==> config.mk <==
export PLATFORM = asap7
export DESIGN_NAME = cdb_rr_scheduler_flat
export DESIGN_NICKNAME = d
export VERILOG_FILES = /design/src/rtl/tomasulo_pkg.sv /design/src/rtl/cdb_rr_scheduler_if.sv /design/src/rtl/rr_priority_pick.sv /design/src/rtl/cdb_rr_scheduler.sv /design/src/flat_wrapper.sv
export SDC_FILE = /design/constraint.sdc
export NUM_CORES = 1
export LEC_CHECK = 0
export BUFFER_PORTS_ARGS = -buffer_cell BUFx2_ASAP7_75t_R
export CAP_MARGIN = 40
export CELL_PAD_IN_SITES_DETAIL_PLACEMENT = 0
export CELL_PAD_IN_SITES_GLOBAL_PLACEMENT = 1
export CORE_AREA = 3 3 9.7 13.1
export CORNER = BC
export DETAILED_ROUTE_END_ITERATION = 6
export DIE_AREA = 0 0 12.7 16.1
export GPL_TIMING_DRIVEN = 1
export PLACE_DENSITY = 0.93
export REMOVE_ABC_BUFFERS = 1
export SLEW_MARGIN = 10
export SYNTH_ARGS = -nofsm -noshare
export SYNTH_HDL_FRONTEND = slang
export SYNTH_HIERARCHICAL = 1
export SYNTH_MINIMUM_KEEP_SIZE = 0
export SYNTH_SLANG_ARGS = --single-unit
==> constraint.sdc <==
# times in ps, capacitances in fF
create_clock -name Clock -period 500 [get_ports Clock]
set_input_delay 75 -clock Clock [delete_from_list [all_inputs] [get_ports Clock]]
set_output_delay 75 -clock Clock [all_outputs]
set_load 2 [all_outputs]
==> src/rtl/tomasulo_pkg.sv <==
// Shared Tomasulo definitions: bus widths, reservation-station tags, idle bus value
// and the CDB scheduler state type.
package tomasulo_pkg;

  localparam int TAG_W  = 3;
  localparam int DATA_W = 16;

  localparam logic [TAG_W-1:0] FREE_REGISTER    = 3'd0;
  localparam logic [TAG_W-1:0] RES_STATION_ADD1 = 3'd1;
  localparam logic [TAG_W-1:0] RES_STATION_ADD2 = 3'd2;

  localparam logic [DATA_W-1:0] SEM_VALOR = 16'hFFF0;

  typedef enum logic {
    CDB_IDLE  = 1'b0,
    CDB_BCAST = 1'b1
  } cdb_state_e;

  // Pointer width that stays legal for a single-source configuration.
  function automatic int ptr_width(input int n);
    return (n > 1) ? $clog2(n) : 1;
  endfunction

endpackage

==> src/rtl/cdb_rr_scheduler_if.sv <==
// Done/Ack handshake between functional-unit result ports and the CDB scheduler,
// plus the broadcast bus seen by register_status and the reservation stations.
interface cdb_rr_scheduler_if #(
  parameter int N_SRC  = 4,
  parameter int DATA_W = tomasulo_pkg::DATA_W,
  parameter int TAG_W  = tomasulo_pkg::TAG_W,
  parameter int PTR_W  = tomasulo_pkg::ptr_width(N_SRC)
);

  logic [N_SRC-1:0]        Done;
  logic [N_SRC*DATA_W-1:0] Q;
  logic                    Hold_CDB;
  logic [N_SRC-1:0]        Ack;
  logic                    CDB_Valid;
  logic [TAG_W-1:0]        Qi_CDB;
  logic [DATA_W-1:0]       Qi_CDB_data;
  logic [PTR_W-1:0]        Rr_ptr;

  modport master (
    input  Done, Q, Hold_CDB,
    output Ack, CDB_Valid, Qi_CDB, Qi_CDB_data, Rr_ptr
  );

  modport slave (
    output Done, Q, Hold_CDB,
    input  Ack, CDB_Valid, Qi_CDB, Qi_CDB_data, Rr_ptr
  );

endinterface

==> src/rtl/rr_priority_pick.sv <==
// Combinational round-robin picker: first set request bit at or after ptr, wrapping.
// Shared with the dispatch-side station selector.
module rr_priority_pick #(
  parameter int N     = 4,
  parameter int PTR_W = 2
) (
  input  logic [N-1:0]     req,
  input  logic [PTR_W-1:0] ptr,
  output logic [PTR_W-1:0] grant_idx,
  output logic             any_grant
);

  always_comb begin
    int idx;
    idx       = 0;
    grant_idx = '0;
    any_grant = 1'b0;
    // Scan from the farthest offset down so the closest request to ptr wins last.
    for (int k = N - 1; k >= 0; k--) begin
      idx = int'(ptr) + k;
      if (idx >= N) idx = idx - N;
      if (req[idx]) begin
        grant_idx = PTR_W'(idx);
        any_grant = 1'b1;
      end
    end
  end

endmodule

==> src/rtl/cdb_rr_scheduler.sv <==
// Round-robin Common Data Bus scheduler: grants one pending functional unit per cycle
// and broadcasts its tag and result for exactly one cycle.
module cdb_rr_scheduler #(
  parameter int                 N_SRC     = 4,
  parameter int                 DATA_W    = 16,
  parameter int                 TAG_W     = 3,
  parameter logic [DATA_W-1:0]  IDLE_DATA = tomasulo_pkg::SEM_VALOR
) (
  input  logic                Clock,
  input  logic                Reset,
  cdb_rr_scheduler_if.master  bus
);

  localparam int PTR_W = tomasulo_pkg::ptr_width(N_SRC);

  tomasulo_pkg::cdb_state_e state_reg;
  logic [N_SRC-1:0]  ack_reg;
  logic [TAG_W-1:0]  tag_reg;
  logic [DATA_W-1:0] data_reg;
  logic [PTR_W-1:0]  ptr_reg;

  logic [N_SRC-1:0]  eligible;
  logic [PTR_W-1:0]  grant_idx;
  logic              any_grant;
  logic              grant_fire;
  logic [DATA_W-1:0] q_src [N_SRC];

  for (genvar gi = 0; gi < N_SRC; gi++) begin : g_q_unpack
    assign q_src[gi] = bus.Q[gi*DATA_W +: DATA_W];
  end

  // Masking with the live Ack keeps a source from being regranted before it has
  // seen its Ack and had a chance to lower Done.
  assign eligible   = bus.Done & ~ack_reg;
  assign grant_fire = any_grant & ~bus.Hold_CDB;

  rr_priority_pick #(
    .N     (N_SRC),
    .PTR_W (PTR_W)
  ) u_pick (
    .req       (eligible),
    .ptr       (ptr_reg),
    .grant_idx (grant_idx),
    .any_grant (any_grant)
  );

  always_ff @(posedge Clock or posedge Reset) begin
    if (Reset) begin
      state_reg <= tomasulo_pkg::CDB_IDLE;
      ack_reg   <= '0;
      tag_reg   <= TAG_W'(tomasulo_pkg::FREE_REGISTER);
      data_reg  <= IDLE_DATA;
      ptr_reg   <= '0;
    end else if (grant_fire) begin
      state_reg <= tomasulo_pkg::CDB_BCAST;
      ack_reg   <= N_SRC'(1) << grant_idx;
      tag_reg   <= TAG_W'(grant_idx) + TAG_W'(tomasulo_pkg::RES_STATION_ADD1);
      data_reg  <= q_src[grant_idx];
      ptr_reg   <= (grant_idx == PTR_W'(N_SRC - 1)) ? '0 : grant_idx + PTR_W'(1);
    end else begin
      state_reg <= tomasulo_pkg::CDB_IDLE;
      ack_reg   <= '0;
      tag_reg   <= TAG_W'(tomasulo_pkg::FREE_REGISTER);
      data_reg  <= IDLE_DATA;
    end
  end

  assign bus.Ack         = ack_reg;
  assign bus.CDB_Valid   = (state_reg == tomasulo_pkg::CDB_BCAST);
  assign bus.Qi_CDB      = tag_reg;
  assign bus.Qi_CDB_data = data_reg;
  assign bus.Rr_ptr      = ptr_reg;

endmodule

==> src/flat_wrapper.sv <==
// flat-port wrapper written by rule: the top's interface ports become plain ports
module cdb_rr_scheduler_flat import tomasulo_pkg::*;
#(
  parameter int                 N_SRC     = 4,
  parameter int                 DATA_W    = 16,
  parameter int                 TAG_W     = 3,
  parameter logic [DATA_W-1:0]  IDLE_DATA = tomasulo_pkg::SEM_VALOR
)
  (Clock, Reset, bus_Done, bus_Q, bus_Hold_CDB, bus_Ack, bus_CDB_Valid, bus_Qi_CDB, bus_Qi_CDB_data, bus_Rr_ptr);
  cdb_rr_scheduler_if #(.N_SRC(N_SRC), .DATA_W(DATA_W), .TAG_W(TAG_W)) bus_i ();
  input  logic Clock;
  input  logic Reset;
  input wire logic [$bits(bus_i.Done)-1:0] bus_Done;
  input wire logic [$bits(bus_i.Q)-1:0] bus_Q;
  input wire logic [$bits(bus_i.Hold_CDB)-1:0] bus_Hold_CDB;
  output wire logic [$bits(bus_i.Ack)-1:0] bus_Ack;
  output wire logic [$bits(bus_i.CDB_Valid)-1:0] bus_CDB_Valid;
  output wire logic [$bits(bus_i.Qi_CDB)-1:0] bus_Qi_CDB;
  output wire logic [$bits(bus_i.Qi_CDB_data)-1:0] bus_Qi_CDB_data;
  output wire logic [$bits(bus_i.Rr_ptr)-1:0] bus_Rr_ptr;
  assign bus_i.Done = bus_Done;
  assign bus_i.Q = bus_Q;
  assign bus_i.Hold_CDB = bus_Hold_CDB;
  assign bus_Ack = bus_i.Ack;
  assign bus_CDB_Valid = bus_i.CDB_Valid;
  assign bus_Qi_CDB = bus_i.Qi_CDB;
  assign bus_Qi_CDB_data = bus_i.Qi_CDB_data;
  assign bus_Rr_ptr = bus_i.Rr_ptr;
  cdb_rr_scheduler #(.N_SRC(N_SRC), .DATA_W(DATA_W), .TAG_W(TAG_W), .IDLE_DATA(IDLE_DATA)) u_core (.Clock(Clock), .Reset(Reset), .bus(bus_i));
endmodule
== Word-level counts from Yosys, hierarchy flattened ==
Index checks and enable logic that the tools add are counted.

* Register bits: 26
* Output and inout bits: 26
* Logic and storage cells: 62

* Add/subtract/negate cells: 9
* Bitwise gates (word level): 5
* Shift operators: 1
* Muxes and demuxes: 32
* Equality and inequality tests: 1
* Order comparisons: 9

{| class="wikitable"
|+ Operator list
! cell !! number
|-
| < comparator 32 x 4 -> 1 bit, second input constant || 4
|-
| 2-to-1 mux 32 bit || 4
|-
| 2-to-1 mux 16 bit || 3
|-
| binary-select mux 16 bit (select 2 bit) || 1
|-
| greater-or-equal comparator 32 x 4 -> 1 bit, second input constant || 1
|-
| subtractor 32 x 4 -> 32 bit, second input constant || 1
|-
| 2-to-1 mux 1 bit || 13
|-
| 2-to-1 mux 2 bit || 5
|-
| greater-or-equal comparator 3 bit, second input constant || 3
|-
| binary-select mux 1 bit (select 2 bit) || 4
|-
| subtractor 3 x 3 -> 4 bit, second input constant || 2
|-
| adder 2 x 1 -> 3 bit, second input constant || 2
|-
| adder 2 x 2 -> 3 bit, second input constant || 2
|-
| AND 4 bit || 1
|-
| 2-to-1 mux 4 bit || 1
|-
| inverter 4 bit || 1
|-
| << shifter 1 x 2 -> 4 bit, first input constant || 1
|-
| subtractor 2 x 3 -> 4 bit, second input constant || 1
|-
| greater-or-equal comparator 2 x 3 -> 1 bit, second input constant || 1
|-
| 2-to-1 mux 3 bit || 1
|-
| inverter 2 -> 3 bit || 1
|-
| adder 2 x 1 -> 2 bit, second input constant || 1
|-
| == test 2 bit, second input constant || 1
|-
| AND 1 bit || 1
|-
| inverter 1 bit || 1
|}

== Logic depth before layout (Yosys ltp) ==
Gate-level depths: netlist of run 1.

* Word-level depth: 15
* Depth in mapped cells: 9
* Mapped depth without buffers: 7

== Modules after synthesis ==
Netlist of run 1, hierarchy kept.

{| class="wikitable"
|+ By module, submodules not included
! module !! area an instance (um^2) !! cells an instance !! times used
|-
| cdb_rr_scheduler || 22.905 || 167 || 1
|-
| rr_priority_pick || 1.268 || 14 || 1
|}

== Worst setup path before layout of run 1 ==
OpenSTA, ideal clock, no wires.

* Path type: in2reg
* Start: input bus_Done[2]
* End: register u_core.data_reg[2] (netlist: u_core/bus.Qi_CDB_data[2])
* Stages on the path: 9
* Data arrival time: 216.0 ps
* Data required time: 485.3 ps
* Slack: 269.3 ps
* Setup time: 14.7 ps
* Buffers on the path: 2
* Cell sequence: AND2x2 INVx2 OR3x1 OA211x2 BUFx6f INVx4 BUFx4f AO21x1 AO22x2

* Word-level cells in the longest chain between the ends: 13
* Elaborated cells between the ends (all ways): 27
* Those cells by class: mux (24); bitwise (3)

{| class="wikitable"
|+ Ends and longest elaborated chain
! item !! line !! source
|-
| start: declaration || flat_wrapper.sv:13 || <nowiki>input wire logic [$bits(bus_i.Done)-1:0] bus_Done;</nowiki>
|-
| AND 4 bit (*) || cdb_rr_scheduler.sv:34 || <nowiki>assign eligible = bus.Done & ~ack_reg;</nowiki>
|-
| binary-select mux 1 bit (select 2 bit) || rr_priority_pick.sv:22 || <nowiki>if (req[idx]) begin</nowiki>
|-
| 2-to-1 mux 1 bit (not written as such) (2 in series) || rr_priority_pick.sv:22 ||
|-
| 2-to-1 mux 2 bit (3 in series) || rr_priority_pick.sv:22 ||
|-
| 2-to-1 mux 2 bit (*) || rr_priority_pick.sv:22 ||
|-
| named net u_core.grant_idx[0] || cdb_rr_scheduler.sv:23 || <nowiki>logic [PTR_W-1:0] grant_idx;</nowiki>
|-
| inverter 2 -> 3 bit (not written as such) (*) || cdb_rr_scheduler.sv:58 || <nowiki>data_reg <= q_src[grant_idx];</nowiki>
|-
| binary-select mux 16 bit (select 2 bit) (*) || cdb_rr_scheduler.sv:58 ||
|-
| 2-to-1 mux 16 bit (not written as such) (*) (2 in series) || cdb_rr_scheduler.sv:58 ||
|-
| 2-to-1 mux 16 bit (*) || cdb_rr_scheduler.sv:54 || <nowiki>end else if (grant_fire) begin</nowiki>
|-
| end signal: assignment || cdb_rr_scheduler.sv:58 ||
|-
| end: declaration || cdb_rr_scheduler.sv:19 || <nowiki>logic [DATA_W-1:0] data_reg;</nowiki>
|}

Mark *: on every way through the listed nets, which the timed path passes. The rest lies on a longest branch. The select of a mux whose other input is x is not followed.
A chain may end at the register's enable or synchronous reset.

== Final worst setup path of run 1 ==
* Start: register u_core.ptr_reg[1] (netlist: u_core/bus.Rr_ptr[1])
* End: register u_core.ack_reg[1] (netlist: u_core/bus.Ack[1])

* Word-level cells in the longest chain between the ends: 12
* Elaborated cells between the ends (all ways): 38
* Those cells by class: add/sub (7); order compare (4); shift (1); mux (25); bitwise (1)

{| class="wikitable"
|+ Ends and longest elaborated chain
! item !! line !! source
|-
| start: declaration || cdb_rr_scheduler.sv:20 || <nowiki>logic [PTR_W-1:0] ptr_reg;</nowiki>
|-
| start signal: assignment || cdb_rr_scheduler.sv:59 || <nowiki>ptr_reg <= (grant_idx == PTR_W'(N_SRC - 1)) ? '0 : grant_idx + PTR_W'(1);</nowiki>
|-
| adder 2 x 2 -> 3 bit || rr_priority_pick.sv:20 || <nowiki>idx = int'(ptr) + k;</nowiki>
|-
| subtractor 32 x 4 -> 32 bit or greater-or-equal comparator 32 x 4 -> 1 bit (tied branches) || rr_priority_pick.sv:21 || <nowiki>if (idx >= N) idx = idx - N;</nowiki>
|-
| 2-to-1 mux 32 bit || rr_priority_pick.sv:21 ||
|-
| binary-select mux 1 bit (select 2 bit) || rr_priority_pick.sv:22 ||
|-
| 2-to-1 mux 1 bit (not written as such) (2 in series) || rr_priority_pick.sv:22 ||
|-
| 2-to-1 mux 2 bit (3 in series) || rr_priority_pick.sv:22 ||
|-
| 2-to-1 mux 2 bit (*) || rr_priority_pick.sv:22 ||
|-
| named net u_core.grant_idx[0] || cdb_rr_scheduler.sv:23 ||
|-
| << shifter 1 x 2 -> 4 bit (*) || cdb_rr_scheduler.sv:56 || <nowiki>ack_reg <= N_SRC'(1) << grant_idx;</nowiki>
|-
| 2-to-1 mux 4 bit (*) || cdb_rr_scheduler.sv:54 ||
|-
| end signal: assignment || cdb_rr_scheduler.sv:56 ||
|-
| end: declaration || cdb_rr_scheduler.sv:17 || <nowiki>logic [N_SRC-1:0] ack_reg;</nowiki>
|}

Marks and branches as above.

==> flow_summary.toml, run 1 <==
[die]
coreArea_sq_um = 64.56
dieArea_sq_um = 204.5
io_pins = 97
die_x_um = 12.70
initial_core_util_pct = 37.44
num_rows = 36
die_h_um = 16.10

[clock_tree]
cts_setup_buffers = 0
cts_hold_buf = 0
clock-sinks = 25
cts_tree = "done"
cts.repair.resized = 0
clk_path_buf_depth = 2
clkSlewWorstSetupHoldPaths_ps = 30
clock_latency_ps = 36
htree_levels = 1
cts_buffers = 3
root_buffer = "BUFx2"

[logic_synthesis]
avgSynthCellArea_sq_um = 0.1336
syn_inst = 181
synthDistinctLibCells = 27
syn_area_sq_um = 24.17
yosys.area.top_type = "DFFASRHQNx1"
synth.top_cells.by_area = "DFFASRHQNx1 (39%), AND2x2 (9.0%), AOI22x1 (7.2%)"
synth_top_area_share_pct = 39.20
yosysWarnings = 34
ys_seq_area_share_pct = 39.20
ys_seq_elements = 25

[critical_path]
critical_path_class = "reg2reg"
cp.required_ps = 524
reg2reg_setup_slack_ps = 224
start_kind = "register"
rr_worst_depth = 7
path_max_fanout = 35
crit_chain = "INVx1 -> NAND2x1 -> AO21x1 -> OA211x2 -> INVx4 -> OR3x1 -> NOR2x1"
timing.rr.end = "u_core/bus.Ack[1]"
timing.rr.start = "u_core/bus.Rr_ptr[1]"
end_kind = "register"
crit_buf_inv = 2
path_depth = 7
crit_path_top_delay_cell = "DFFASRHQNx1"
path_delay_family = "simple AND/OR/NAND/NOR gates"
worstSetupStartpoint = "u_core/bus.Rr_ptr[1]"
slowest_delay_ps = 49
critPathArrivalTime_ps = 299

[grt]
grt_pass1_vias = 2087
grt_max_degree = 36
grt-ovfl-total = 0
grt_usage_pct = 4.127
grt_pass1_wl_um = 1049

[timing]
hold_viol_final = 0
setup_viol = 0
rsz0062_at_grt = "no"
fmax_ghz = 3.627
fin_tns_setup_ps = 0
slew_violations = 0
period_share_pct = 55.14
finClkSkew_ps = 2.875
worst_slew_pin_slew_ps = 134.9
fin_crit_ps = 275.7
slew_headroom_pct = 57.85

[finish]
nFillCells = 371
syn2layout_area_growth_pct = 37.94
n_antenna_cell = 0
post-route-util_pct = 51.65
final_layout_size_suffix_gt1_share_pct = 51.53
final_nets = 367

[run_status]
status = "complete, no violations"

[detailed_routing]
via_count = 1918
first_iter_violations = 44
ant_nets = 0
via_per_inst = 5.226
wl_per_cell_um = 1.899
drc = 0
firstDrtPassIters = 2
drt-total-wl_um = 697

[power_and_ir_drop]
power.density_mw_per_mm2 = 12200
peakVddDrop_mv = 3.344
p_leak_nw = 17.09

[place]
gp_congestion = 0.5242
dp_hpwl_um = 623.1
io_buffers = 96

[min_path]
worst_hold_path.num_cells = 1
hp-class = "reg2reg"
min_to = "u_core/bus.Rr_ptr[1]"
worstHoldStart = "u_core/bus.Rr_ptr[1]"

[job]
maxCapViolations = 0
[cells in the mapped netlist, drive strengths merged]
library cell	count
INV	35
AND2	25
DFFASRHQN	25
AOI21	14
AOI22	12
OAI21	12
OR2	12
BUF	11
AO21	10
AND3	4
AO22	4
NAND2	3
NOR2	3
OA21	3
OR3	2
OR4	2
OA211	1
OA22	1
TIEHI	1
XNOR2	1
[how the worst max path moves through the flow]
stage and end:
2_1_floorplan u_core/bus.Ack[2], 3_3_place_gp u_core/bus.Ack[2], 3_5_place_dp u_core/bus.Ack[2], 4_1_cts u_core/bus.Ack[1], 5_1_grt u_core/bus.Ack[3], 6_report u_core/bus.Ack[1]
[flip-flops by register name, summed over array words and instances, names as in the netlist]
register / flops
u_core/bus.Rr_ptr: 2
u_core/bus.Qi_CDB: 2
u_core/bus.Ack: 4
u_core/bus.Qi_CDB_data: 16
u_core/bus.CDB_Valid: 1
[layout by cell type (no fill, tap or decap)]
cell type,count
AND2x2,25
AND3x1,3
AND3x4,1
AO21x1,10
AO22x2,4
AOI21x1,14
AOI22x1,12
BUFx10,1
BUFx2,100
DFFASRHQNx1,25
INVx1,32
INVx2,2
INVx4,1
NAND2x1,3
NOR2x1,3
OA211x2,1
OA21x2,3
OA22x2,1
OAI21x1,12
OR2x2,12
OR3x1,2
OR4x1,2
TIEHIx1,25
XNOR2x2,1
[layer usage]
layer | global-route usage [%] | part of all wire (%) | vias to the layer above | routed length (um)
M3 | 6.689 | 37 | 146 | 257
M2 | 5.329 | 23 | 936 | 162
M5 | 3.720 | 15 | 0 | 106
M7 | 0 | 0 | - | 0
M6 | 0 | 0 | 0 | 0
M1 | - | - | 783 | -
M4 | 5.315 | 24 | 53 | 170
[cell type report]
cell class              instances  area (sq um)  area share, %
multi-input cells             109         11.58          34.72
flip-flops and latches         25         9.477          28.42
repair buffers                 97         7.203          21.60
well taps                      72         2.100          6.296
inverters                      35         1.604          4.810
tie cells                      25         1.094          3.279
clock buffers                   4        0.2916         0.8745
[stage by stage]
stage | instance area, sq um | power, mW | cells | hold WS, ps | setup WS [ps]
floorplan | 23.75 | 0.3157 | 194 | 38.08 | 225.6
CTS | 33.34 | 0.4135 | 367 | 41.46 | 224.8
global placement | 32.85 | 0.3786 | 362 | 39.33 | 194.5
finish | 33.34 | 0.4069 | 367 | 40.91 | 224.3
detailed placement | 33.05 | 0.3817 | 363 | 40.87 | 193.7
global route | 33.34 | 0.4274 | 367 | 42.55 | 210.6
[logic make-up (layout without fill, tap and decap cells)]
| family | after synthesis | in the layout | share of synthesized area (%) |
|---|---|---|---|
| simple gates | 51 | 51 | 19.06 |
| other cells | 1 | 25 | 0.1809 |
| buf+inv | 46 | 136 | 12.73 |
| xor+xnor | 1 | 1 | 0.6634 |
| flops | 25 | 25 | 39.20 |
| compound gates | 57 | 57 | 28.17 |
[where the power goes]
group	switching (mW)	internal, mW	total [mW]
combinational	0.141	0.116	0.257
sequential	0.00904	0.108	0.117
clock	0.0222	0.0108	0.0330
total	0.172	0.235	0.407
Power figures use the tool's default switching activity.
==> inputs of run 2 (changes only) <==
Settings changed: CORE_AREA 3 3 9.7 13.1 to 3 3 9.9 13.5, DIE_AREA 0 0 12.7 16.1 to 0 0 12.9 16.5, PLACE_DENSITY 0.93 to 0.88.
Clock period 500 ps to 260 ps, I/O delays scaled along.
==> run 2 against run 1 <==
  * Count of clock-buffer cells in the layout did not move
  * Flip-flop and latch count did not move
  * Final area rose by 1.7%
  * Non-clock buffer count rose by 5
  * First-iteration DRC count fell by 45%
  * Clock skew rose by 0.16 ps
  * Sequential share of layout area fell by 0.46 points
  * Critical path depth rose by 1
  * Core utilization fell by 3.5 points
  * Wire length fell by 0.14%
  * Largest cell class unchanged
==> flow_summary.toml, run 2 (synthesized netlist as in run 1, its figures left out) <==
[run_status]
status = "complete, no violations"

[critical_path]
timing.rr.end = "u_core/bus.Qi_CDB_data[2]"
path_common_cell = "AO21x1"
slowest_delay_ps = 49
path_max_fanout = 34
crit_path_top_delay_cell = "DFFASRHQNx1"
setup.worst_path.end = "u_core/bus.Qi_CDB_data[2]"
crit_buf_inv = 2
end_kind = "register"
start_kind = "register"
crit_chain = "INVx1 -> NAND2x1 -> AO21x1 -> OA211x2 -> BUFx6f -> AND2x2 -> AO21x1 -> AO22x2"
timing.rr.start = "u_core/bus.Rr_ptr[1]"
worstSetupStartpoint = "u_core/bus.Rr_ptr[1]"
cp.required_ps = 295
rr_worst_depth = 8
critPathArrivalTime_ps = 257
critical_path_class = "reg2reg"
path_depth = 8
path_delay_family = "compound AO/OA/AOI/OAI gates"
reg2reg_setup_slack_ps = 38

[detailed_routing]
drc = 0
first_iter_violations = 24
ant_nets = 0
via_count = 1903
via_per_inst = 5.061
wl_per_cell_um = 1.851
drt-total-wl_um = 696
firstDrtPassIters = 2

[grt]
grt_pass1_vias = 2007
grt_max_degree = 35
grt_usage_pct = 3.959
grt_pass1_wl_um = 1026
grt-ovfl-total = 0

[place]
dp_hpwl_um = 635.5
dp_cells = 372
gp_congestion = 0.5223
io_buffers = 96

[power_and_ir_drop]
p_sw_share_pct = 41.86
p_switching_mw = 0.3352
p_leak_nw = 17.43
p_seq_share_pct = 28.1
total_power_mw = 0.8007
p_int_mw = 0.4655
pwr-share-comb_pct = 64.1
power.density_mw_per_mm2 = 23620
clockPowerShare_pct = 7.8
peakVddDrop_mv = 4.981

[finish]
final_nets = 372
n_antenna_cell = 0
nFillCells = 401
syn2layout_area_growth_pct = 40.23
final_cells = 376
post-route-util_pct = 48.18
final_layout_size_suffix_gt1_share_pct = 52.33
layout_common_cells = "BUFx2 (100), INVx1 (32), AND2x2 (25), DFFASRHQNx1 (25), TIEHIx1 (25)"
largest_reg_flops = 16
final_common_cell = "BUFx2"

[clock_tree]
clkSlewWorstSetupHoldPaths_ps = 31
htree_levels = 1
clock_latency_ps = 36
cts_buffers = 3
cts_hold_buf = 0
clock-sinks = 25
cts.repair.resized = 0
clk_path_buf_depth = 2
cts_tree = "done"
root_buffer = "BUFx2"
cts_setup_buffers = 0

[timing]
worst_slew_pin_slew_ps = 142.8
rsz0062_at_grt = "no"
fin_crit_ps = 222.3
slew_violations = 0
hold_ws_ps = 12.06
finClkSkew_ps = 3.037
setup_viol = 0
fin_tns_setup_ps = 0
period_share_pct = 85.50
slew_headroom_pct = 55.38
hold_viol_final = 0
fmax_ghz = 4.499

[die]
io_pins = 97
coreArea_sq_um = 70.36
dieArea_sq_um = 212.9
die_h_um = 16.50
initial_core_util_pct = 34.36
num_rows = 38
die_x_um = 12.90

[job]
maxCapViolations = 0

[min_path]
hp-class = "in2reg"
worstHoldStart = "bus_Q[62]"
run 2: cell count changes in the layout (fill, tap and decap cells not counted):
cell | before | now
BUFx10 | 1 | 0
BUFx6f | 0 | 2
BUFx3 | 0 | 4
run 2: through the flow:
step           setup WS, ps  cell area (sq um)
2_1_floorplan         10.45              23.75
5_1_grt               31.82              33.90
6_report              37.71              33.90
3_5_place_dp          38.20              33.61
4_1_cts               38.01              33.90
3_3_place_gp          41.28              33.61
run 2: cell type report:
class | count | area [sq um] | share of cell area, %
clock buffers | 4 | 0.2916 | 0.8602
well taps | 76 | 2.216 | 6.538
flip-flops and latches | 25 | 9.477 | 27.96
multi-input cells | 109 | 11.58 | 34.15
repair buffers | 102 | 7.640 | 22.54
tie cells | 25 | 1.094 | 3.226
inverters | 35 | 1.604 | 4.731
run 2: how the worst min path moves through the flow:
stage,cells past startpoint,end,slack (ps)
after floorplan,1,u_core/bus.Rr_ptr[1],38
after global placement,1,u_core/bus.Rr_ptr[1],39
after detailed placement,1,u_core/bus.Rr_ptr[1],39
after CTS,3,u_core/bus.Qi_CDB_data[14],12
after global routing,3,u_core/bus.Qi_CDB_data[14],10
final,3,u_core/bus.Qi_CDB_data[14],12
run 2: layer usage:
layer | global-route usage, % | routed length (um) | vias up
M7 | 0 | 0 | -
M6 | 0 | 0 | 0
M5 | 3.517 | 115 | 0
M4 | 4.441 | 149 | 56
M3 | 6.835 | 268 | 131
M2 | 5.275 | 162 | 923
M1 | - | - | 793
run 2: power by group through the flow:
stage / Sequential [mW] / Clock, mW / Combinational [mW]
after detailed placement: 0.230 / 0 / 0.525
after CTS: 0.225 / 0.0648 / 0.525
after global placement: 0.230 / 0 / 0.523
after global routing: 0.228 / 0.0691 / 0.546
after floorplan: 0.229 / 0 / 0.378
final: 0.225 / 0.0627 / 0.513
run 2: worst min-delay path, stage by stage:
cell and delay (ps):
BUFx2 11, OAI21x1 9, AOI22x1 6
==> inputs of run 3 (changes only) <==
Settings changed: REMOVE_ABC_BUFFERS 1 to unset.
==> run 3 against run 2 <==
  * Cell count decreased by 0.80%
  * Flip-flop and latch count unchanged
  * Largest cell class unchanged
  * Non-clock buffer count decreased by 3
  * Setup slack got worse by 8.4 ps
  * Via count increased by 0.37%
  * Critical endpoint is now u_core/bus.Qi_CDB_data[9]
  * Hold slack improved by 0.99 ps
  * Clock power increased by 0.8%
==> flow_summary.toml, run 3 (synthesized netlist as in run 1, its figures left out) <==
[run_status]
status = "complete, no violations"

[clock_tree]
clkSlewWorstSetupHoldPaths_ps = 31
cts_setup_buffers = 0
htree_levels = 1
root_buffer = "BUFx2"
cts_buffers = 3
cts.repair.resized = 0
clk_path_buf_depth = 2
cts_hold_buf = 0
clock_latency_ps = 37
cts_tree = "done"
clock-sinks = 25

[detailed_routing]
firstDrtPassIters = 2
wl_per_cell_um = 1.941
first_iter_violations = 23
ant_nets = 0
drt-total-wl_um = 724
drc = 0
via_per_inst = 5.121
via_count = 1910

[finish]
largest_reg_flops = 16
nFillCells = 427
final_common_cell = "BUFx2"
multi_input_area_sq_um = 11.58
ff_latch_area_sq_um = 9.477
n_antenna_cell = 0
layout_common_cells = "BUFx2 (100), INVx1 (32), AND2x2 (25), DFFASRHQNx1 (25), TIEHIx1 (25)"
final_layout_size_suffix_gt1_share_pct = 51.85
fin_area_sq_um = 33.52
syn2layout_area_growth_pct = 38.66
final_nets = 369

[power_and_ir_drop]
power.density_mw_per_mm2 = 23480
total_power_mw = 0.7871
peakVddDrop_mv = 7.665
p_leak_nw = 17.10

[critical_path]
cp.required_ps = 283
start_kind = "register"
timing.rr.end = "u_core/bus.Qi_CDB_data[9]"
path_max_fanout = 34
critical_path_class = "reg2reg"
timing.rr.start = "u_core/bus.Rr_ptr[1]"
end_kind = "register"
reg2reg_setup_slack_ps = 29
critPathArrivalTime_ps = 253
rr_worst_depth = 8

[min_path]
min_to = "u_core/bus.Qi_CDB_data[4]"
worstHoldStart = "bus_Q[4]"
worst_hold_path.num_cells = 3
hp-class = "in2reg"

[grt]
grt_pass1_vias = 2063
grt-ovfl-total = 0
grt_max_degree = 35
grt_usage_pct = 4.105
grt_pass1_wl_um = 1065

[timing]
fin_tns_setup_ps = 0
rsz0062_at_grt = "no"
slew_violations = 0
fin_crit_ps = 230.7
period_share_pct = 88.73
slew_headroom_pct = 62.46
setup_slack_ps = 29.30
hold_viol_final = 0
worst_slew_pin_slew_ps = 120.1
finClkSkew_ps = 3.718
fmax_ghz = 4.335
setup_viol = 0

[job]
maxCapViolations = 0

[die]
initial_core_util_pct = 34.36
die_x_um = 12.90
num_rows = 38
dieArea_sq_um = 212.9
die_h_um = 16.50
io_pins = 97
coreArea_sq_um = 70.36

[place]
dp_hpwl_um = 645.7
dpl-instance-area_sq_um = 33.23
gp_congestion = 0.5281
io_buffers = 96
pre_cts_slack_ps = 32.98
-- run 3: cell count changes in the layout (fill, tap and decap cells not counted) --
cell / change
BUFx6f: -2
BUFx3: -1
-- run 3: metrics by stage --
stage	hold slack, ps	util [%]	instances
6_report	13.05	47.64	373
5_1_grt	11.22	47.64	373
4_1_cts	12.42	47.64	373
3_5_place_dp	39.73	47.22	369
3_3_place_gp	39.19	47.22	369
2_1_floorplan	38.08	-	205
-- run 3: routing by layer --
metal  GRT usage, %  vias to the layer above  wire length, um  share of wire, %
M2            5.128                      942              161                22
M7                0                        -                0                 0
M6                0                        0                0                 0
M3            7.063                      116              277                38
M4            3.504                       65              124                17
M1                -                      787                -                 -
M5            5.190                        0              160                22
-- run 3: final cells by class --
cell class | instances | share of cell area [%]
Timing Repair Buffer | 99 | 21.66
Clock buffer | 4 | 0.8699
Tap cell | 76 | 6.612
Multi-Input combinational cell | 109 | 34.54
Tie cell | 25 | 3.262
Sequential cell | 25 | 28.27
Inverter | 35 | 4.785
-- run 3: critical path, cell delays in order, from the launching register on --
cell	delay [ps]
DFFASRHQNx1	49
INVx1	22
NAND2x1	15
OA21x2	17
OA211x2	23
BUFx3	31
OR2x2	26
OAI21x1	9
AOI22x1	13
-- run 3: worst max path at each step --
stage | endpoint | depth (start not counted) | slack (ps) | from
floorplan | u_core/bus.Qi_CDB_data[2] | 9 | 54 | u_core/bus.Rr_ptr[1]
detailed placement | u_core/bus.Rr_ptr[1] | 8 | 33 | u_core/bus.Rr_ptr[1]
finish | u_core/bus.Qi_CDB_data[9] | 8 | 29 | u_core/bus.Rr_ptr[1]
global route | u_core/bus.Qi_CDB_data[9] | 8 | 21 | u_core/bus.Rr_ptr[1]
global placement | u_core/bus.Rr_ptr[1] | 8 | 34 | u_core/bus.Rr_ptr[1]
CTS | u_core/bus.Rr_ptr[1] | 8 | 30 | u_core/bus.Rr_ptr[1]
-- run 3: power breakdown --
group	switching [mW]	internal [mW]	total [mW]
registers	0.0173	0.208	0.225
logic	0.275	0.224	0.499
clock network	0.0425	0.0207	0.0632
total	0.335	0.452	0.787
